This design was run with modified .lib files in place of the original ASAP7 PDK's. Gate delays, capacitances and power were changed (see the excerpt below), so these are not the results of the original ASAP7. The PDK's .lef, .gds and wire RC files are unchanged.

## src/rtl/carfield_pkg.sv

```systemverilog
// Shared types and helpers for the Carfield reset/boot-strap sequencer.
// Latency: n/a (types only).
// Backpressure: n/a.
package carfield_pkg;

  // Cause of the most recent reset, as reported to software.
  typedef enum logic [1:0] {
    RstPor = 2'd0,
    RstSw  = 2'd1,
    RstWdt = 2'd2
  } rst_cause_e;

  // Sequencer phases: strap sampling, reset hold, PHY release delay, normal run.
  typedef enum logic [1:0] {
    StSample = 2'd0,
    StHold   = 2'd1,
    StRelPhy = 2'd2,
    StRun    = 2'd3
  } rst_seq_state_e;

  // Straps are {test_mode, boot_mode[1:0]}.
  localparam int unsigned StrapW = 3;

  // Largest of three cycle counts; sizes the shared phase counter.
  function automatic int unsigned max3(input int unsigned a, input int unsigned b,
                                       input int unsigned c);
    int unsigned m;
    m = a;
    if (b > m) m = b;
    if (c > m) m = c;
    return m;
  endfunction

endpackage

```

## src/rtl/carfield_rst_seq_sync.sv

```systemverilog
// Two-flop synchronizer for asynchronous strap pads, parametric width.
// Latency: 2 cycles from pad to q_o.
// Backpressure: none; samples every cycle.
module carfield_rst_seq_sync #(
  parameter int unsigned Width = 1
) (
  input  logic             clk_i,
  input  logic             rst_i,
  input  logic [Width-1:0] d_i,
  output logic [Width-1:0] q_o
);

  logic [Width-1:0] meta_q, meta_d;
  logic [Width-1:0] sync_q, sync_d;

  // Next values: shift the pad value through two stages.
  always_comb begin
    meta_d = d_i;
    sync_d = meta_q;
  end

  // Synchronizer flops, cleared by the power-on reset.
  always_ff @(posedge clk_i) begin
    if (rst_i) begin
      meta_q <= '0;
      sync_q <= '0;
    end else begin
      meta_q <= meta_d;
      sync_q <= sync_d;
    end
  end

  assign q_o = sync_q;

endmodule

```

## src/rtl/carfield_rst_seq.sv

```systemverilog
// Reset/boot-strap sequencer in front of the Carfield SoC: strap settle, reset hold, staged PHY release, warm reset.
// Latency: HOLD after SettleCycles stable samples; SoC reset held HoldCycles; PHY released PhyDelayCycles later.
// Backpressure: none; warm requests outside RUN are dropped. CARFIELD_RST_SEQ_WDT_EN enables the watchdog request.
module carfield_rst_seq
  import carfield_pkg::*;
#(
  parameter int unsigned SettleCycles   = 8,
  parameter int unsigned HoldCycles     = 16,
  parameter int unsigned PhyDelayCycles = 4
) (
  input  logic       clk_i,
  input  logic       rst_i,
  input  logic [1:0] boot_mode_pad_i,
  input  logic       test_mode_pad_i,
  input  logic       sw_rst_req_i,
  input  logic       wdt_rst_req_i,
  output logic       soc_rst_no,
  output logic       hyp_rst_phy_no,
  output logic [1:0] boot_mode_o,
  output logic       test_mode_o,
  output logic [1:0] rst_cause_o,
  output logic       busy_o
);

  // One counter serves all three timed phases, so size it for the longest.
  localparam int unsigned CntW = $clog2(max3(SettleCycles, HoldCycles, PhyDelayCycles) + 1);
  localparam logic [CntW-1:0] SettleMax = CntW'(SettleCycles);
  localparam logic [CntW-1:0] HoldLast  = CntW'(HoldCycles - 1);
  localparam logic [CntW-1:0] PhyLast   = CntW'(PhyDelayCycles - 1);
  localparam logic [CntW-1:0] CntOne    = CntW'(1);

  rst_seq_state_e    state_q, state_d;
  logic [CntW-1:0]   cnt_q, cnt_d, settle_cnt;
  logic [StrapW-1:0] sync_q;
  logic [StrapW-1:0] prev_q, prev_d;
  logic              sw_prev_q, sw_prev_d;
  logic [1:0]        boot_mode_q, boot_mode_d;
  logic              test_mode_q, test_mode_d;
  rst_cause_e        rst_cause_q, rst_cause_d;
  logic              soc_rst_n_q, soc_rst_n_d;
  logic              hyp_rst_n_q, hyp_rst_n_d;
  logic              busy_q, busy_d;
  logic              sw_rise;
  logic              wdt_req;

  carfield_rst_seq_sync #(
    .Width(StrapW)
  ) i_strap_sync (
    .clk_i(clk_i),
    .rst_i(rst_i),
    .d_i  ({test_mode_pad_i, boot_mode_pad_i}),
    .q_o  (sync_q)
  );

  // Software requests are levels; only a fresh rising edge counts.
  assign sw_rise = sw_rst_req_i & ~sw_prev_q;

`ifdef CARFIELD_RST_SEQ_WDT_EN
  assign wdt_req = wdt_rst_req_i;
`else
  // Watchdog port kept for a stable pinout but has no effect in this build.
  logic unused_wdt;
  assign unused_wdt = wdt_rst_req_i;
  assign wdt_req    = 1'b0;
`endif

  // History registers feeding the strap stability check and SW edge detect.
  always_comb begin
    prev_d    = sync_q;
    sw_prev_d = sw_rst_req_i;
  end

  // Next-state logic: phase timing, strap latching and warm-reset cause.
  always_comb begin
    state_d     = state_q;
    cnt_d       = cnt_q;
    settle_cnt  = cnt_q;
    boot_mode_d = boot_mode_q;
    test_mode_d = test_mode_q;
    rst_cause_d = rst_cause_q;
    unique case (state_q)
      StSample: begin
        // Any change on the synchronized straps restarts the settle window.
        if (sync_q != prev_q) begin
          settle_cnt = '0;
        end else if (cnt_q != SettleMax) begin
          settle_cnt = cnt_q + CntOne;
        end
        cnt_d = settle_cnt;
        if (settle_cnt == SettleMax) begin
          state_d                    = StHold;
          cnt_d                      = '0;
          {test_mode_d, boot_mode_d} = sync_q;
        end
      end
      StHold: begin
        if (cnt_q == HoldLast) begin
          state_d = StRelPhy;
          cnt_d   = '0;
        end else begin
          cnt_d = cnt_q + CntOne;
        end
      end
      StRelPhy: begin
        if (cnt_q == PhyLast) begin
          state_d = StRun;
          cnt_d   = '0;
        end else begin
          cnt_d = cnt_q + CntOne;
        end
      end
      StRun: begin
        // Watchdog outranks software; straps stay as latched at power-on.
        if (wdt_req) begin
          state_d     = StHold;
          cnt_d       = '0;
          rst_cause_d = RstWdt;
        end else if (sw_rise) begin
          state_d     = StHold;
          cnt_d       = '0;
          rst_cause_d = RstSw;
        end
      end
      default: begin
        state_d = StSample;
        cnt_d   = '0;
      end
    endcase
  end

  // Output decode from the next state so the reset pins are plain flops.
  always_comb begin
    soc_rst_n_d = (state_d == StRelPhy) || (state_d == StRun);
    hyp_rst_n_d = (state_d == StRun);
    busy_d      = (state_d != StRun);
  end

  // State, counter, history and output registers.
  always_ff @(posedge clk_i) begin
    if (rst_i) begin
      state_q     <= StSample;
      cnt_q       <= '0;
      prev_q      <= '0;
      sw_prev_q   <= 1'b0;
      boot_mode_q <= 2'b00;
      test_mode_q <= 1'b0;
      rst_cause_q <= RstPor;
      soc_rst_n_q <= 1'b0;
      hyp_rst_n_q <= 1'b0;
      busy_q      <= 1'b1;
    end else begin
      state_q     <= state_d;
      cnt_q       <= cnt_d;
      prev_q      <= prev_d;
      sw_prev_q   <= sw_prev_d;
      boot_mode_q <= boot_mode_d;
      test_mode_q <= test_mode_d;
      rst_cause_q <= rst_cause_d;
      soc_rst_n_q <= soc_rst_n_d;
      hyp_rst_n_q <= hyp_rst_n_d;
      busy_q      <= busy_d;
    end
  end

  assign soc_rst_no     = soc_rst_n_q;
  assign hyp_rst_phy_no = hyp_rst_n_q;
  assign boot_mode_o    = boot_mode_q;
  assign test_mode_o    = test_mode_q;
  assign rst_cause_o    = rst_cause_q;
  assign busy_o         = busy_q;

endmodule

```

## config.mk

```make
export PLATFORM = asap7
export DESIGN_NAME = carfield_rst_seq
export DESIGN_NICKNAME = d
export VERILOG_FILES = /design/src/rtl/carfield_pkg.sv /design/src/rtl/carfield_rst_seq_sync.sv /design/src/rtl/carfield_rst_seq.sv
export SDC_FILE = /design/constraint.sdc
export NUM_CORES = 1
export LEC_CHECK = 0
export BUFFER_PORTS_ARGS = -buffer_cell BUFx4_ASAP7_75t_R
export CAP_MARGIN = 20
export CORE_MARGIN = 2
export CORE_UTILIZATION = 51
export CORNER = TC
export DETAILED_ROUTE_END_ITERATION = 10
export PLACE_DENSITY = 0.74
export SETUP_SLACK_MARGIN = 5.0
export SLEW_MARGIN = 30
export SYNTH_ARGS = -nofsm -noshare
export SYNTH_HDL_FRONTEND = slang
export SYNTH_SLANG_ARGS = --single-unit
export TC_NLDM_LIB_FILES = /design/modified/asap7sc7p5t_AO_RVT_TT_nldm_211120.lib /design/modified/asap7sc7p5t_INVBUF_RVT_TT_nldm_220122.lib /design/modified/asap7sc7p5t_OA_RVT_TT_nldm_211120.lib /design/modified/asap7sc7p5t_SIMPLE_RVT_TT_nldm_211120.lib /design/modified/asap7sc7p5t_SEQ_RVT_TT_nldm_220123.lib
export TNS_END_PERCENT = 100
```

## constraint.sdc

```tcl
# times in ps, capacitances in fF
create_clock -name clk_i -period 220 [get_ports clk_i]
set_clock_uncertainty 5 [all_clocks]
set_input_delay 11 -clock clk_i [delete_from_list [all_inputs] [get_ports clk_i]]
set_output_delay 11 -clock clk_i [all_outputs]
set_load 2 [all_outputs]
```

## asap7_excerpts/config.mk

```make
# Some lines of asap7/config.mk
# The design's config.mk overrides what is set with ?=.
export DONT_USE_CELLS          = *x1p*_ASAP7* *xp*_ASAP7*
export DONT_USE_CELLS          += SDF* ICG*
export MIN_ROUTING_LAYER       ?= M2
export MIN_CLK_ROUTING_LAYER   ?= M4
export MAX_ROUTING_LAYER       ?= M7
```

## asap7_excerpts/tech.lef

```lef
# Some lines of asap7/lef/asap7_tech_1x_201209.lef
LAYER M1
  TYPE ROUTING ;
  DIRECTION VERTICAL ;
  PITCH 0.036 ;
  WIDTH 0.018 ;
END M1
LAYER M2
  TYPE ROUTING ;
  DIRECTION HORIZONTAL ;
  WIDTH 0.018 ;
  PITCH 0.045 0.036 ;
END M2
LAYER M3
  TYPE ROUTING ;
  DIRECTION VERTICAL ;
  PITCH 0.036 ;
  WIDTH 0.018 ;
END M3
LAYER M4
  TYPE ROUTING ;
  DIRECTION HORIZONTAL ;
  PITCH 0.048 ;
  WIDTH 0.024 ;
END M4
LAYER M5
  TYPE ROUTING ;
  DIRECTION VERTICAL ;
  PITCH 0.048 ;
  WIDTH 0.024 ;
END M5
LAYER M6
  TYPE ROUTING ;
  DIRECTION HORIZONTAL ;
  PITCH 0.064 ;
  WIDTH 0.032 ;
END M6
LAYER M7
  TYPE ROUTING ;
  DIRECTION VERTICAL ;
  PITCH 0.064 ;
  WIDTH 0.032 ;
  TYPE ROUTING ;
  DIRECTION VERTICAL ;
END M7
# Some lines of asap7/lef/asap7sc7p5t_28_R_1x_220121a.lef
SITE asap7sc7p5t
  CLASS CORE ;
  SIZE 0.054 BY 0.270 ;
END asap7sc7p5t
```

## asap7_excerpts/setRC.tcl

```tcl
# Some lines of asap7/setRC.tcl
# Resistance in kohm and capacitance in fF, per um of wire. Final timing uses extracted values instead.
set_layer_rc -layer M2 -resistance 4.62311E-02 -capacitance 1.84542E-01
set_layer_rc -layer M3 -resistance 3.63251E-02 -capacitance 1.53955E-01
set_layer_rc -layer M4 -resistance 2.03083E-02 -capacitance 1.89434E-01
set_layer_rc -layer M5 -resistance 1.93005E-02 -capacitance 1.71593E-01
set_layer_rc -layer M6 -resistance 1.18619E-02 -capacitance 1.76146E-01
set_layer_rc -layer M7 -resistance 1.25311E-02 -capacitance 1.47030E-01
set_wire_rc -signal -resistance 3.23151E-02 -capacitance 1.73323E-01
set_wire_rc -clock -resistance 5.13971E-02 -capacitance 1.44549E-01
```

## asap7_excerpts/modified/cells.lib

```liberty
/* Modified .lib (not the original ASAP7 values) */
/* An excerpt, not the whole library; the values are the modified ones that the flow read. It holds,
   for a selection of cell families, the type with the most instances after synthesis (run 1). It
   also covers part of the worst setup path after layout (run 1). Delay tables are given for some
   arcs of that path, cut to the rows and columns near its slews and loads. Of an arc's conditions,
   only those that set its delay on the path are kept. The other tables are samples, cut to their
   first index points. All files have the units and conditions of the first. Other cells, attributes
   and tables are omitted. */
/* /design/modified/asap7sc7p5t_AO_RVT_TT_nldm_211120.lib (modified) */
library (asap7sc7p5t_AO_RVT_TT_nldm_211120) {
  delay_model : table_lookup;
  capacitive_load_unit (1,ff);
  leakage_power_unit : "1pW";
  time_unit : "1ps";
  voltage_unit : "1V";
  nom_voltage : 0.7;
  lu_table_template (delay_template_7x7_x1) {
    variable_1 : input_net_transition;
    variable_2 : total_output_net_capacitance;
  }
  cell (AO21x1_ASAP7_75t_R) {
    area : 0.08748;
    leakage_power () {
      value : 65.5198;
    }
    pin (Y) {
      direction : output;
      function : "(A1 * A2) + (B)";
    }
    pin (A1) {
      direction : input;
      capacitance : 0.45038;
    }
    pin (A2) {
      direction : input;
      capacitance : 0.461716;
    }
    pin (B) {
      direction : input;
      capacitance : 0.462297;
    }
  }
  cell (AO32x1_ASAP7_75t_R) {
    area : 0.11664;
    pin (Y) {
      direction : output;
      function : "(A1 * A2 * A3) + (B1 * B2)";
      timing () {
        related_pin : "B2";
        timing_sense : positive_unate;
        timing_type : combinational;
        when : "(A1 * A2 * !A3 * B1)";
        cell_fall (delay_template_7x7_x1) {
          index_1 ("5, 10, 20");
          index_2 ("0.72, 1.44");
          values ( \
            "34.6561, 38.8577", \
            "36.4399, 40.602", \
            "40.1997, 44.3755" \
          );
        }
      }
    }
    pin (A1) {
      direction : input;
      capacitance : 0.406943;
    }
    pin (A2) {
      direction : input;
      capacitance : 0.337666;
    }
    pin (A3) {
      direction : input;
      capacitance : 0.376915;
    }
    pin (B1) {
      direction : input;
      capacitance : 0.358871;
    }
    pin (B2) {
      direction : input;
      capacitance : 0.324918;
    }
  }
}
/* /design/modified/asap7sc7p5t_INVBUF_RVT_TT_nldm_220122.lib (modified) */
library (asap7sc7p5t_INVBUF_RVT_TT_nldm_211120) {
  lu_table_template (delay_template_7x7_x1) {
    variable_1 : input_net_transition;
    variable_2 : total_output_net_capacitance;
  }
  cell (BUFx2_ASAP7_75t_R) {
    area : 0.0729;
    leakage_power () {
      value : 141.883;
    }
    pin (Y) {
      direction : output;
      function : "A";
      timing () {
        related_pin : "A";
        timing_sense : positive_unate;
        timing_type : combinational;
        cell_rise (delay_template_7x7_x1) {
          index_1 ("5, 10, 20");
          index_2 ("1.44, 2.88");
          values ( \
            "12.5115, 14.9611", \
            "13.8249, 16.223", \
            "16.2116, 18.6259" \
          );
        }
      }
    }
    pin (A) {
      direction : input;
      capacitance : 0.603735;
    }
  }
  cell (INVx1_ASAP7_75t_R) {
    area : 0.04374;
    leakage_power () {
      value : 26.6026;
    }
    pin (Y) {
      direction : output;
      function : "!A";
      timing () {
        related_pin : "A";
        timing_sense : negative_unate;
        timing_type : combinational;
        cell_rise (delay_template_7x7_x1) {
          index_1 ("5, 10");
          index_2 ("0.72, 1.44, 2.88");
          values ( \
            "8.21951, 11.7111, 18.5348", \
            "10.3522, 13.8229, 20.6024" \
          );
        }
      }
    }
    pin (A) {
      direction : input;
      capacitance : 0.570334;
    }
  }
}
/* /design/modified/asap7sc7p5t_OA_RVT_TT_nldm_211120.lib (modified) */
library (asap7sc7p5t_OA_RVT_TT_nldm_211120) {
  lu_table_template (delay_template_7x7_x1) {
    variable_1 : input_net_transition;
    variable_2 : total_output_net_capacitance;
  }
  cell (OA211x2_ASAP7_75t_R) {
    area : 0.11664;
    pin (Y) {
      direction : output;
      function : "(A1 * B * C) + (A2 * B * C)";
      timing () {
        related_pin : "B";
        timing_sense : positive_unate;
        timing_type : combinational;
        when : "(A1 * A2 * C)";
        cell_fall (delay_template_7x7_x1) {
          index_1 ("5, 10, 20");
          index_2 ("1.44, 2.88");
          values ( \
            "39.6517, 44.182", \
            "41.624, 46.1923", \
            "45.3535, 49.8997" \
          );
        }
      }
    }
    pin (A1) {
      direction : input;
      capacitance : 0.395355;
    }
    pin (A2) {
      direction : input;
      capacitance : 0.418695;
    }
    pin (B) {
      direction : input;
      capacitance : 0.318988;
    }
    pin (C) {
      direction : input;
      capacitance : 0.327608;
    }
  }
  cell (OA21x2_ASAP7_75t_R) {
    area : 0.10206;
    leakage_power () {
      value : 103.137;
    }
    pin (Y) {
      direction : output;
      function : "(A1 * B) + (A2 * B)";
    }
    pin (A1) {
      direction : input;
      capacitance : 0.449294;
    }
    pin (A2) {
      direction : input;
      capacitance : 0.473762;
    }
    pin (B) {
      direction : input;
      capacitance : 0.46385;
    }
  }
}
/* /design/modified/asap7sc7p5t_SIMPLE_RVT_TT_nldm_211120.lib (modified) */
library (asap7sc7p5t_SIMPLE_RVT_TT_nldm_211120) {
  lu_table_template (delay_template_7x7_x1) {
    variable_1 : input_net_transition;
    variable_2 : total_output_net_capacitance;
  }
  power_lut_template (power_template_7x7_x1) {
    variable_1 : input_transition_time;
    variable_2 : total_output_net_capacitance;
  }
  cell (AND2x2_ASAP7_75t_R) {
    area : 0.08748;
    leakage_power () {
      value : 161.769;
    }
    pin (Y) {
      direction : output;
      function : "(A * B)";
      timing () {
        related_pin : "A";
        timing_sense : positive_unate;
        timing_type : combinational;
        cell_rise (delay_template_7x7_x1) {
          index_1 ("5, 10");
          index_2 ("1.44, 2.88, 5.76");
          values ( \
            "15.8935, 18.8242, 23.9161", \
            "16.8842, 19.8061, 24.9176" \
          );
        }
      }
      internal_power () {
        related_pin : "B";
        rise_power (power_template_7x7_x1) {
          index_1 ("5, 10");
          index_2 ("1.44, 2.88, 5.76");
          values ( \
            "0.213618, 0.223289, 0.233192", \
            "0.209492, 0.219057, 0.229187" \
          );
        }
      }
    }
    pin (A) {
      direction : input;
      capacitance : 0.391494;
    }
    pin (B) {
      direction : input;
      capacitance : 0.426321;
    }
  }
  cell (NAND2x1_ASAP7_75t_R) {
    area : 0.08748;
    leakage_power () {
      value : 90.3231;
    }
    pin (Y) {
      direction : output;
      function : "(!A) + (!B)";
      timing () {
        related_pin : "A";
        timing_sense : negative_unate;
        timing_type : combinational;
        cell_rise (delay_template_7x7_x1) {
          index_1 ("5, 10, 20");
          index_2 ("0.72, 1.44");
          values ( \
            "9.23562, 11.8738", \
            "10.7623, 13.4871", \
            "14.0181, 16.6915" \
          );
        }
      }
    }
    pin (A) {
      direction : input;
      capacitance : 1.19812;
    }
    pin (B) {
      direction : input;
      capacitance : 1.1983;
    }
  }
  cell (NOR2x1_ASAP7_75t_R) {
    area : 0.08748;
    leakage_power () {
      value : 64.009;
    }
    pin (Y) {
      direction : output;
      function : "(!A * !B)";
      timing () {
        related_pin : "A";
        timing_sense : negative_unate;
        timing_type : combinational;
        cell_rise (delay_template_7x7_x1) {
          index_1 ("5, 10");
          index_2 ("0.72, 1.44, 2.88");
          values ( \
            "7.50189, 9.76969, 14.2373", \
            "8.71725, 11.003, 15.4938" \
          );
        }
      }
    }
    pin (A) {
      direction : input;
      capacitance : 1.07146;
    }
    pin (B) {
      direction : input;
      capacitance : 1.08838;
    }
  }
  cell (OR3x1_ASAP7_75t_R) {
    area : 0.08748;
    leakage_power () {
      value : 70.1384;
    }
    pin (Y) {
      direction : output;
      function : "(A) + (B) + (C)";
      timing () {
        related_pin : "C";
        timing_sense : positive_unate;
        timing_type : combinational;
        cell_fall (delay_template_7x7_x1) {
          index_1 ("5, 10, 20, 40");
          index_2 ("0.72, 1.44");
          values ( \
            "21.2501, 23.9671", \
            "22.0962, 24.8298", \
            "23.6835, 26.4133", \
            "26.4863, 29.243" \
          );
        }
      }
    }
    pin (A) {
      direction : input;
      capacitance : 0.697981;
    }
    pin (B) {
      direction : input;
      capacitance : 0.652613;
    }
    pin (C) {
      direction : input;
      capacitance : 0.652951;
    }
  }
  cell (OR3x2_ASAP7_75t_R) {
    area : 0.10206;
    pin (Y) {
      direction : output;
      function : "(A) + (B) + (C)";
      timing () {
        related_pin : "A";
        timing_sense : positive_unate;
        timing_type : combinational;
        cell_fall (delay_template_7x7_x1) {
          index_1 ("20, 40");
          index_2 ("1.44, 2.88, 5.76");
          values ( \
            "27.6326, 30.7813, 35.8175", \
            "32.2821, 35.4165, 40.4431" \
          );
        }
      }
    }
    pin (A) {
      direction : input;
      capacitance : 0.697923;
    }
    pin (B) {
      direction : input;
      capacitance : 0.650312;
    }
    pin (C) {
      direction : input;
      capacitance : 0.684955;
    }
  }
  cell (TIELOx1_ASAP7_75t_R) {
    area : 0.04374;
    leakage_power () {
      value : 1.73837;
    }
    pin (L) {
      direction : output;
      function : "0";
    }
  }
  cell (XNOR2x2_ASAP7_75t_R) {
    area : 0.16038;
    leakage_power () {
      value : 175.037;
    }
    pin (Y) {
      direction : output;
      function : "(A * B) + (!A * !B)";
      timing () {
        related_pin : "A";
        timing_sense : positive_unate;
        timing_type : combinational;
        when : "B";
        cell_rise (delay_template_7x7_x1) {
          index_1 ("5, 10");
          index_2 ("1.44, 2.88, 5.76");
          values ( \
            "15.194, 17.7582, 22.1617", \
            "15.9951, 18.559, 22.9634" \
          );
        }
      }
      internal_power () {
        related_pin : "B";
        when : "!A";
        rise_power (power_template_7x7_x1) {
          index_1 ("5, 10");
          index_2 ("1.44, 2.88, 5.76");
          values ( \
            "0.572938, 0.582109, 0.59112", \
            "0.568306, 0.577097, 0.585778" \
          );
        }
      }
    }
    pin (A) {
      direction : input;
      capacitance : 1.18664;
    }
    pin (B) {
      direction : input;
      capacitance : 1.14722;
    }
  }
}
/* /design/modified/asap7sc7p5t_SEQ_RVT_TT_nldm_220123.lib (modified) */
library (asap7sc7p5t_SEQ_RVT_TT_nldm_220123) {
  lu_table_template (delay_template_7x7) {
    variable_1 : input_net_transition;
    variable_2 : total_output_net_capacitance;
  }
  power_lut_template (passive_power_template_7x1) {
    variable_1 : input_transition_time;
  }
  cell (DFFHQNx1_ASAP7_75t_R) {
    area : 0.2916;
    leakage_power () {
      value : 163.113;
    }
    pin (QN) {
      direction : output;
      function : "IQN";
      timing () {
        related_pin : "CLK";
        timing_sense : non_unate;
        timing_type : rising_edge;
        cell_fall (delay_template_7x7) {
          index_1 ("10, 20, 40");
          index_2 ("1.44, 2.88, 5.76");
          values ( \
            "40.8459, 47.3328, 57.0256", \
            "43.3987, 49.8844, 59.5796", \
            "47.7897, 54.274, 63.9709" \
          );
        }
      }
    }
    pin (CLK) {
      direction : input;
      capacitance : 0.550694;
      internal_power () {
        when : "(!D * !QN)";
        fall_power (passive_power_template_7x1) {
          index_1 ("5, 10, 20");
          values ( \
            "0.745988, 0.741527, 0.733858" \
          );
        }
      }
    }
    pin (D) {
      direction : input;
      capacitance : 0.648234;
    }
    ff (IQN,IQNN) {
      clocked_on : "CLK";
      next_state : "!D";
    }
  }
}
```

Results with the modified .lib:
---- Yosys cells after proc, flatten, opt, wreduce, memory -nomap -nowiden ----
Cells that the tools add are included.
cells by class
  add/subtract/negate cells ............... 1
  equality and inequality tests ........... 12
  muxes and demuxes ....................... 13
  bitwise logic cells ..................... 2
  reductions and logical operators ........ 4
operator list
  cell                                                  count
  2-to-1 mux 5 bit                                      7
  case mux 5 bit (4 select lines)                       1
  equality test 5 x 4 -> 1 bit (second input constant)  2
  equality test 2 bit (second input constant)           4
  2-to-1 mux 2 bit                                      4
  case mux 2 bit (4 select lines)                       1
  adder 5 x 1 -> 5 bit (second input constant)          1
  equality test 5 x 2 -> 1 bit (second input constant)  1
  != test 5 x 4 -> 1 bit (second input constant)        1
  != test 2 bit (second input constant)                 2
  AND reduction 2 bit                                   2
  != test 3 bit                                         1
  equality test 2 x 1 -> 1 bit (second input constant)  1
  logical NOT 2 bit                                     1
  bitwise AND 1 bit                                     1
  logical OR 1 bit                                      1
  NOT 1 bit                                             1
storage, ports and cells
  register bits ........................... 24
  output and inout port bits .............. 8

---- Logic depth before layout (Yosys ltp) ----
Gate-level depths: netlist (run 1).
  depth after elaboration ................. 9
  gate-level depth with buffers ........... 7
  mapped depth without buffers ............ 5

---- Cells and area by module ----
From an unflattened synthesis (run 1), not the netlist that was laid out.
second synthesis, totals
  cells, all modules ...................... 120
  area total of the unflattened synthesis .. 15.630 um^2
by module, submodules not included
  module                 times used  cells each  area each (um^2)  sequential area each (um^2)
  carfield_rst_seq       1           104         12.962            4.957
  carfield_rst_seq_sync  1           16          2.668             1.750

---- Worst setup path before layout (run 1) ----
OpenSTA, ideal clock, no wires.
  path kind ............................... reg2reg
  start point ............................. reg cnt_q[0]
  end point ............................... reg cnt_q[0]
  setup time .............................. 3.7 ps
  arrival ................................. 228.6 ps
  setup slack ............................. -17.2 ps
  stages on the path, launching flop included .. 7
  path buffers ............................ 1
  clock period less this slack ............ 237.2 ps
  cells stage by stage .................... DFFHQNx1 -> OR3x2 -> OR3x1 -> AO32x1 -> OR3x1 -> OA211x2 -> BUFx3
on the way
  cells in the longest elaborated chain, start to end .. 7
  elaborated cells on any way between the ends .. 12
  those cells by class .................... add/sub: 1; eq/ne: 4; mux: 7
ends and longest elaborated chain
  what                                                            RTL line                 source
  from (decl)                                                     carfield_rst_seq.sv:33   logic [CntW-1:0] cnt_q, cnt_d, settle_cnt;
  from (signal assigned)                                          carfield_rst_seq.sv:153  cnt_q <= cnt_d;
  adder 5 x 1 -> 5 bit or != test 5 x 4 -> 1 bit (tied branches)  -
  2-to-1 mux 5 bit                                                carfield_rst_seq.sv:86   end else if (cnt_q != SettleMax) begin
  2-to-1 mux 5 bit                                                carfield_rst_seq.sv:84   if (sync_q != prev_q) begin
  2-to-1 mux 5 bit                                                carfield_rst_seq.sv:81   unique case (state_q)
  equality test 5 x 4 -> 1 bit                                    carfield_rst_seq.sv:90   if (settle_cnt == SettleMax) begin
  2-to-1 mux 5 bit                                                carfield_rst_seq.sv:90
  case mux 5 bit (4 select lines) *                               carfield_rst_seq.sv:81
Every way passes the cells marked *; elsewhere a longest branch is shown, timed or not. The select of a mux whose other input is x is not followed.
A chain may end at the register's enable or synchronous reset.

---- Worst setup path after layout (run 1) ----
  start point ............................. reg cnt_q[1]
  end point ............................... reg cnt_q[0]
on the way
  cells in the longest elaborated chain, start to end .. 7
  elaborated cells on any way between the ends .. 12
  those cells by class .................... add/sub: 1; eq/ne: 4; mux: 7
ends and longest elaborated chain
  what                                                            RTL line
  adder 5 x 1 -> 5 bit or != test 5 x 4 -> 1 bit (tied branches)  carfield_rst_seq.sv:87, carfield_rst_seq.sv:86
  2-to-1 mux 5 bit                                                carfield_rst_seq.sv:86
  2-to-1 mux 5 bit                                                carfield_rst_seq.sv:84
  2-to-1 mux 5 bit                                                carfield_rst_seq.sv:81
  equality test 5 x 4 -> 1 bit                                    carfield_rst_seq.sv:90
  2-to-1 mux 5 bit                                                carfield_rst_seq.sv:90
  case mux 5 bit (4 select lines) *                               carfield_rst_seq.sv:81
Marks and branches as above.

---- The excerpt's cells in the synthesized netlist (run 1) ----
instances and area
  cell type         count  total area (um^2)
  DFFHQNx1          23     6.707
  INVx1             17     0.744
  AND2x2            10     0.875
  NOR2x1            9      0.787
  BUFx2             7      0.510
  AO21x1            6      0.525
  XNOR2x2           5      0.802
  OA21x2            5      0.510
  OR3x1             5      0.437
  OA211x2           4      0.467
  AO32x1            2      0.233
  OR3x2             1      0.102
  NAND2x1           1      0.087
  TIELOx1           1      0.044
  other types (12)  21     2.362
  total             117    15.192

---- Slew, load and delay along the final worst setup path (run 1) ----
Loads are pin plus wire capacitance. Wire resistance can move a delay away from a plain table lookup.
start of the path
  path kind ............................... reg2reg
  launch clock arrival .................... 37.1 ps
arcs
  cell type  arc        edge in and out  wire delay to the input (ps)  input transition (ps)  fanout  load capacitance (fF)  cell delay (ps)
  DFFHQNx1   CLK -> QN  rise -> fall     0.0                           32.9                   4       3.49                   54.7
  OR3x2      A -> Y     fall -> fall     0.2                           31.1                   2       1.53                   30.4
  OR3x1      C -> Y     fall -> fall     0.1                           11.2                   2       1.37                   24.7
  AO32x1     B2 -> Y    fall -> fall     0.1                           12.9                   2       1.24                   40.5
  OR3x1      C -> Y     fall -> fall     0.1                           18.5                   1       0.36                   22.1
  OA211x2    B -> Y     fall -> fall     0.0                           7.1                    1       0.79                   38.4
at the end point
  arrival ................................. 248.5 ps
  data required time ...................... 253.0 ps
  setup slack ............................. 4.5 ps

Results with the modified .lib:
==> impl_metrics.toml, run 1 <==
[run_status]
status = "completed"

[synth]
syn_nets = 124
synthCells = 117
ys_top_cells_by_area = "DFFHQNx1 44%, AND2x2 5.8%, XNOR2x2 5.3%, NOR2x1 5.2%, INVx1 4.9%"
yosys.area.top_type = "DFFHQNx1"
syn_area_per_cell_um2 = 0.1298
yosysSeqAreaShare_pct = 44.15
synth_top_area_share_pct = 44.15
ys_ff_latch = 23
synth_ff_type = "DFFHQNx1"
async_flop_share_pct = 0
yosysUniqueCellTypes = 26
synth_warnings = 1
synth.cell_area_um2 = 15.19

[layout]
most-common-layout-cells = "23 x DFFHQNx1, 15 x INVx1, 14 x BUFx2, 12 x BUFx4, 11 x BUFx3"
final_nets = 156
antennaDiodeCount = 0
design_area_um2 = 19.16
drive_gt1_share_pct = 47.97
final_core_util_pct = 69.16
syn_to_final_growth_pct = 26.11
final_common_cell = "DFFHQNx1"
multi_input_area_um2 = 7.042
nFillCells = 154
regArea_um2 = 6.707

[power]
power_leakage_nw = 15.70
p_int_uw = 195.1
p_sw_uw = 56.53
switching_share_pct = 22.47
seq_power_share_pct = 66.5
ir_drop_uv = 6657
p_comb_share_pct = 10.6
clkPwrFrac_pct = 22.9
powerDensity_mw_per_mm2 = 13130

[setup_path]
crit_chain = "OR3x2, OR3x1, AO32x1, OR3x1, OA211x2"
r2r_cells = 5
worstSetupPathType = "flop to flop"
cp_data_required_time_ps = 253
r2r_slack_ps = 4
crit_path_start_kind = "flop"
cpPeakStageDelay_ps = 55
end_kind = "flop"
crit_path_top_delay_cell = "DFFHQNx1"
worstPathArrival_ps = 248
critPathMaxFanout = 4
rr_startpoint = "cnt_q[1]"
r2r_end = "cnt_q[0]"
crit_top_cell = "OR3x1"

[hold_path]
hold_path.class = "input pin to flop"
hold_start = "boot_mode_pad_i[1]"
hold_depth = 4
min_to = "i_strap_sync.meta_q[1]"

[job]
drv_cap = 0

[place]
io_buffer_count = 12
place.gp.congestion = 0.5071
dp_hpwl_um = 189.7
placed_cell_area_um2 = 17.63
pre_cts_slack_ps = 0.2540

[detailed_routing]
vias = 1040
wire_per_inst_um = 1.387
vias_per_cell = 5.591
dr.pass1.iters = 2
drt-initial-drc-count = 20
ant_nets = 0
drc = 0
drt_wl_total_um = 258

[clocking]
cts.clk_slew.worst_paths_ps = 33
cts_made_buffers = 3
htree_num_levels = 1
cts-root-buf = "BUFx2"
cts_buffer_depth = 2
insertion_delay_ps = 37
cts_tree = "done"
clock-sinks = 23

[sta]
timing.final.hold_violations = 0
fin_crit_sh_pct = 97.96
rsz0062_at_grt = "true"
max_freq_ghz = 4.640
worst_slew_pin_slew_ps = 44.32
setup_viol = 0
setup-tns-final_ps = 0
layout_setup_ws_ps = 4.488
drv_slew = 0
slew_headroom_pct = 86.15
period_minus_slack_ps = 215.5

[floorplan]
floorplan.rows = 19
die_h_um = 9.457
ioPinCount = 15
coreArea_um2 = 27.70
die-area_um2 = 89.43
die_w_um = 9.457
start_util_pct = 54.84

[global_route]
grt_overflow = 0
grt_pass1_vias = 975
grt_pass1_wl_um = 425
grt_usage_pct = 3.588
grt_max_degree = 14
[power by group through the flow]
stage               logic [mW]  clock network, mW  registers (mW)
floorplan               0.0175                  0           0.174
global placement        0.0211                  0           0.174
detailed placement      0.0214                  0           0.174
CTS                     0.0247             0.0583           0.167
global route            0.0281             0.0618           0.167
finish                  0.0267             0.0577           0.167
[cell type report]
type / count / share of cell area, %
Clock buffer: 3 / 1.142
Multi-Input combinational cell: 67 / 36.76
Tap cell: 38 / 5.784
Inverter: 18 / 4.338
Sequential cell: 23 / 35.01
Clock inverter: 1 / 0.3805
Timing Repair Buffer: 35 / 16.36
Tie cell: 1 / 0.2283
[synth_stat cells, types with 2 or more instances]
master,count
AOI21x1,3
DFFHQNx1,23
OA211x2,4
NOR2x1,9
NOR3x1,3
INVx1,17
AO21x1,6
AO32x1,2
BUFx2,7
AND3x1,4
AND2x2,10
XNOR2x2,5
OR4x1,2
OR3x1,5
OR5x2,2
OA21x2,5
[worst max-delay path: cells and delay by family, from the launching register on]
kind            cells  cell delay (ps)
compound gates      2               79
simple gates        3               77
flops               1               55
[state kept, by name, summed over array words and instances, names as in the netlist]
| name | flops |
|---|---|
| prev_q | 3 |
| test_mode_o | 1 |
| boot_mode_o | 2 |
| busy_o | 1 |
| cnt_q | 5 |
| hyp_rst_phy_no | 1 |
| rst_cause_o | 1 |
| sw_prev_q | 1 |
| i_strap_sync.meta_q | 3 |
| state_q | 2 |
| i_strap_sync.q_o | 3 |
[worst max-delay path by stage]
stage / start / end / slack (ps) / cells after the start
6_report: cnt_q[1] / cnt_q[0] / 4 / 5
2_1_floorplan: cnt_q[0] / cnt_q[0] / -15 / 6
3_5_place_dp: cnt_q[1] / cnt_q[0] / 0.3 / 5
5_1_grt: cnt_q[0] / cnt_q[0] / 1 / 5
3_3_place_gp: cnt_q[1] / cnt_q[0] / 2 / 5
4_1_cts: cnt_q[1] / boot_mode_o[1] / 0.3 / 6
[layer usage]
metal	share of wire (%)	routed length, µm	GRT usage (%)	vias up
M7	0	0	0	-
M6	0	0	0	0
M5	2.7	7	0.9695	0
M4	10	27	2.006	11
M3	47	122	6.961	43
M2	39	100	7.533	544
M1	-	-	-	442
[cell families (layout without fill, tap and decap cells)]
| logic type | Yosys count | in the layout | synth area share, % |
|---|---|---|---|
| AND/OR/NAND/NOR | 40 | 40 | 25.62 |
| buffers and inverters | 26 | 57 | 9.213 |
| flip-flops | 23 | 23 | 44.15 |
| AO/OA/AOI/OAI | 22 | 22 | 15.45 |
| XOR/XNOR | 5 | 5 | 5.278 |
| other | 1 | 1 | 0.2879 |
[stage by stage]
stage / hold slack (ps) / total power [mW] / std cells
2_1_floorplan: 3.666 / 0.1920 / 117
3_3_place_gp: 28.54 / 0.1953 / 167
3_5_place_dp: 28.66 / 0.1957 / 167
4_1_cts: 7.316 / 0.2503 / 182
5_1_grt: 6.999 / 0.2573 / 186
6_report: 7.623 / 0.2516 / 186
[timing repair]
item,4_1_cts,5_1_grt
setup buffers,0,4
cloned,0,0
endpoints found under the hold margin,11,0
setup endpoints to repair,4,5
hold buffers,11,0
resized for setup,1,1
pin swaps,2,7
Note: power is estimated with default switching activity, not from simulation.
==> run 2: changes to the inputs <==
--- a/config.mk
+++ b/config.mk
@@ -7,11 +7,13 @@
 export LEC_CHECK = 0
 export BUFFER_PORTS_ARGS = -buffer_cell BUFx4_ASAP7_75t_R
 export CAP_MARGIN = 20
+export CELL_PAD_IN_SITES_DETAIL_PLACEMENT = 1
+export CELL_PAD_IN_SITES_GLOBAL_PLACEMENT = 1
 export CORE_MARGIN = 2
-export CORE_UTILIZATION = 51
+export CORE_UTILIZATION = 40
 export CORNER = TC
 export DETAILED_ROUTE_END_ITERATION = 10
-export PLACE_DENSITY = 0.74
+export PLACE_DENSITY = 0.73
 export SETUP_SLACK_MARGIN = 5.0
 export SLEW_MARGIN = 30
 export SYNTH_ARGS = -nofsm -noshare
Results with the modified .lib:
==> impl_metrics.toml, run 2 (synthesized netlist as in run 1, its figures left out) <==
[layout]
syn_to_final_growth_pct = 28.12
top_register = "cnt_q"
most-common-layout-cells = "23 x DFFHQNx1, 16 x INVx1, 14 x BUFx2, 12 x BUFx4, 12 x BUFx3"
fin_cells = 193
final_nets = 157
drive_gt1_share_pct = 48.32
antennaDiodeCount = 0
largest_reg_flops = 5
final_common_cell = "DFFHQNx1"

[place]
place.gp.congestion = 0.4963
io_buffer_count = 12
dp_hpwl_um = 206.9
dp.cells = 173

[global_route]
grt_max_degree = 14
grt_pass1_vias = 1067
grt_usage_pct = 3.621
grt_overflow = 0
grt_pass1_wl_um = 477

[power]
powerDensity_mw_per_mm2 = 12970
p_int_uw = 195.1
ir_drop_uv = 3869
seq_power_share_pct = 66.1
switching_share_pct = 22.74
power_leakage_nw = 15.98
p_comb_share_pct = 10.7
clkPwrFrac_pct = 23.2
finalPower_uw = 252.5
p_sw_uw = 57.42

[detailed_routing]
wl_m2_um = 108
vias_per_cell = 5.373
drt-initial-drc-count = 20
wl_m4_um = 24
vias = 1037
drc = 0
wire_per_inst_um = 1.477
highest_layer = "M5"
m3_length_um = 142
dr.pass1.iters = 3
ant_nets = 0
drt_wl_total_um = 285

[sta]
period_minus_slack_ps = 212.1
max_freq_ghz = 4.714
rsz0062_at_grt = "true"
fin_crit_sh_pct = 96.43
setup-tns-final_ps = 0
timing.final.hold_violations = 0
setup_viol = 0
slew_headroom_pct = 85.87
worst_slew_pin_slew_ps = 45.22
drv_slew = 0
hold_ws_ps = 8.128

[floorplan]
floorplan.rows = 22
die_w_um = 10.16
coreArea_um2 = 36.25
die-area_um2 = 103.3
ioPinCount = 15
start_util_pct = 41.91
die_h_um = 10.16

[clocking]
cts_tree = "done"
cts_made_buffers = 3
cts.clk_slew.worst_paths_ps = 34
cts_buffer_depth = 2
insertion_delay_ps = 38
htree_num_levels = 1
clock-sinks = 23
cts-root-buf = "BUFx2"

[run_status]
status = "completed"

[setup_path]
worstSetupPathType = "flop to flop"
cp_data_required_time_ps = 254
worstPathArrival_ps = 246
end_kind = "flop"
crit_path_start_kind = "flop"
critPathMaxFanout = 4

[job]
drv_cap = 0

[hold_path]
hold_path.class = "input pin to flop"
## run 2: cell type report
class | instances | area (µm²)
tie | 1 | 0.04374
timing repair buffer | 36 | 3.222
clock inverter | 1 | 0.07290
multi-input combinational | 67 | 7.100
tap | 44 | 1.283
inverter | 18 | 0.8165
fill | 258 | 16.78
clock buffer | 3 | 0.2187
sequential | 23 | 6.707
## run 2: final timing paths
path / start / endpoint / slack [ps] / cells after the start
worst max register to register: cnt_q[1] / cnt_q[0] / 8 / 5
worst min register to register: i_strap_sync.meta_q[0] / i_strap_sync.q_o[0] / 29 / 1
worst max-delay path: cnt_q[1] / cnt_q[0] / 8 / 5
worst min-delay path: test_mode_pad_i / i_strap_sync.meta_q[2] / 8 / 4
## run 2: power by group through the flow
stage	clock [mW]	sequential, mW	combinational [mW]
detailed placement	0	0.174	0.0215
CTS	0.0589	0.167	0.0268
global placement	0	0.174	0.0213
finish	0.0587	0.167	0.0270
floorplan	0	0.174	0.0175
global route	0.0611	0.167	0.0283
## run 2: what timing repair did
item                                   in CTS  in global routing
setup buffers                               3                  2
hold buffers                               11                  0
endpoints found under the hold margin      11                  0
pin swaps                                   0                  7
setup endpoints to repair                   4                  4
resized for setup                           1                  1
## run 2: worst max-delay path: stages, from the launching register on
cell and delay, ps:
DFFHQNx1 53, OR3x2 30, OR3x1 24, AO32x1 40, OR3x1 22, OA211x2 39
## run 2: metal layers
metal,vias to the layer above,track usage [%]
M1,444,-
M2,554,6.970
M3,29,7.234
M4,10,2.160
M5,0,1.318
M6,0,0
M7,-,0
## run 2: through the flow
step	area, µm²	utilization (%)	setup slack [ps]
final	19.46	53.70	7.859
after global placement	17.86	49.28	1.190
after global routing	19.46	53.70	2.262
after CTS	19.23	53.06	5.759
after detailed placement	17.86	49.28	-1.726
after floorplan	15.21	-	-15.50
==> run 3: changes to the inputs <==
--- a/config.mk
+++ b/config.mk
@@ -14,6 +14,7 @@
 export CORNER = TC
 export DETAILED_ROUTE_END_ITERATION = 10
 export PLACE_DENSITY = 0.73
+export RECOVER_POWER = 100
 export SETUP_SLACK_MARGIN = 5.0
 export SLEW_MARGIN = 30
 export SYNTH_ARGS = -nofsm -noshare
Results with the modified .lib:
==> impl_metrics.toml, run 3 (synthesized netlist as in run 1, its figures left out) <==
[power]
finalPower_uw = 252.0
power_leakage_nw = 15.58
powerDensity_mw_per_mm2 = 13020
ir_drop_uv = 3864

[layout]
drive_gt1_share_pct = 48.32
design_area_um2 = 19.35
final_nets = 157
syn_to_final_growth_pct = 27.35
largest_reg_flops = 5
fin_cells = 193
final_core_util_pct = 53.38
antennaDiodeCount = 0
final_common_cell = "DFFHQNx1"
most-common-layout-cells = "23 x DFFHQNx1, 18 x BUFx2, 16 x INVx1, 12 x BUFx4, 10 x AND2x2"
top_register = "cnt_q"

[sta]
hold_ws_ps = 8.208
rsz0062_at_grt = "true"
layout_setup_ws_ps = 8.412
timing.final.hold_violations = 0
drv_slew = 0
worst_slew_pin_slew_ps = 44.81
fin_crit_sh_pct = 96.18
period_minus_slack_ps = 211.6
max_freq_ghz = 4.726
slew_headroom_pct = 86.00
setup_viol = 0
setup-tns-final_ps = 0

[detailed_routing]
ant_nets = 0
wl_m2_um = 109
m3_length_um = 139
wl_m4_um = 25
vias = 1042
drc = 0
dr.pass1.iters = 3
drt_wl_total_um = 283
drt-initial-drc-count = 31
vias_per_cell = 5.399
wire_per_inst_um = 1.466

[clocking]
cts.clk_slew.worst_paths_ps = 34
cts_tree = "done"
clock-sinks = 23
insertion_delay_ps = 38
cts_made_buffers = 3
cts_buffer_depth = 2
cts-root-buf = "BUFx2"
htree_num_levels = 1

[hold_path]
hold_path.class = "input pin to flop"

[place]
place.gp.congestion = 0.4963
pre_cts_slack_ps = -1.726
placed_cell_area_um2 = 17.86
dp_hpwl_um = 206.9
dp.cells = 173
io_buffer_count = 12

[global_route]
grt_pass1_wl_um = 477
grt_pass1_vias = 1067
grt_max_degree = 14
grt_overflow = 0
grt_usage_pct = 3.621

[setup_path]
worstPathArrival_ps = 245
cp_data_required_time_ps = 253
end_kind = "flop"
critPathMaxFanout = 4
worstSetupPathType = "flop to flop"
crit_path_start_kind = "flop"

[floorplan]
start_util_pct = 41.91
floorplan.rows = 22
ioPinCount = 15
die_h_um = 10.16
die_w_um = 10.16
coreArea_um2 = 36.25
die-area_um2 = 103.3

[run_status]
status = "completed"

[job]
drv_cap = 0
[run 3: cell types whose count changed in the layout (fill, tap and decap cells not counted)]
cell,before,now
BUFx3,12,9
BUFx6f,1,0
BUFx2,14,18
[run 3: worst paths after layout]
| check | endpoint | slack, ps | startpoint | cells past startpoint |
|---|---|---|---|---|
| setup / recovery | cnt_q[0] | 8 | cnt_q[1] | 5 |
| hold / removal | i_strap_sync.meta_q[2] | 8 | test_mode_pad_i | 4 |
| setup reg to reg | cnt_q[0] | 8 | cnt_q[1] | 5 |
| hold reg to reg | i_strap_sync.q_o[0] | 29 | i_strap_sync.meta_q[0] | 1 |
[run 3: per-layer routing]
layer / part of all wire (%) / GRT usage (%)
M6: 0 / 0
M5: 3.2 / 1.318
M7: 0 / 0
M3: 49 / 7.234
M4: 8.8 / 2.160
M2: 39 / 6.970
[run 3: area by class of cell]
type / count / area (µm²)
clock inverters: 1 / 0.07290
multi-input cells: 67 / 7.100
inverters: 18 / 0.8165
fillers: 262 / 16.90
clock buffers: 3 / 0.2187
tie cells: 1 / 0.04374
repair buffers: 36 / 3.106
flip-flops and latches: 23 / 6.707
well taps: 44 / 1.283
[run 3: timing repair]
action,4_1_cts,5_1_grt
endpoints found under the setup margin,4,4
setup buffers,3,2
resized for setup,1,1
hold buffers,11,0
pin swaps,0,7
endpoints found under the hold margin,11,0
[run 3: power breakdown]
part / internal [mW] / switching (mW) / leakage (nW)
Sequential: 0.164 / 0.00259 / 3.62
Clock: 0.0147 / 0.0438 / 0.253
Combinational: 0.0158 / 0.0108 / 11.7
Total: 0.195 / 0.0572 / 15.6
[run 3: worst max-delay path: stages (launching register included)]
cell      delay [ps]
DFFHQNx1          53
OR3x2             30
OR3x1             24
AO32x1            40
OR3x1             22
OA211x2           39
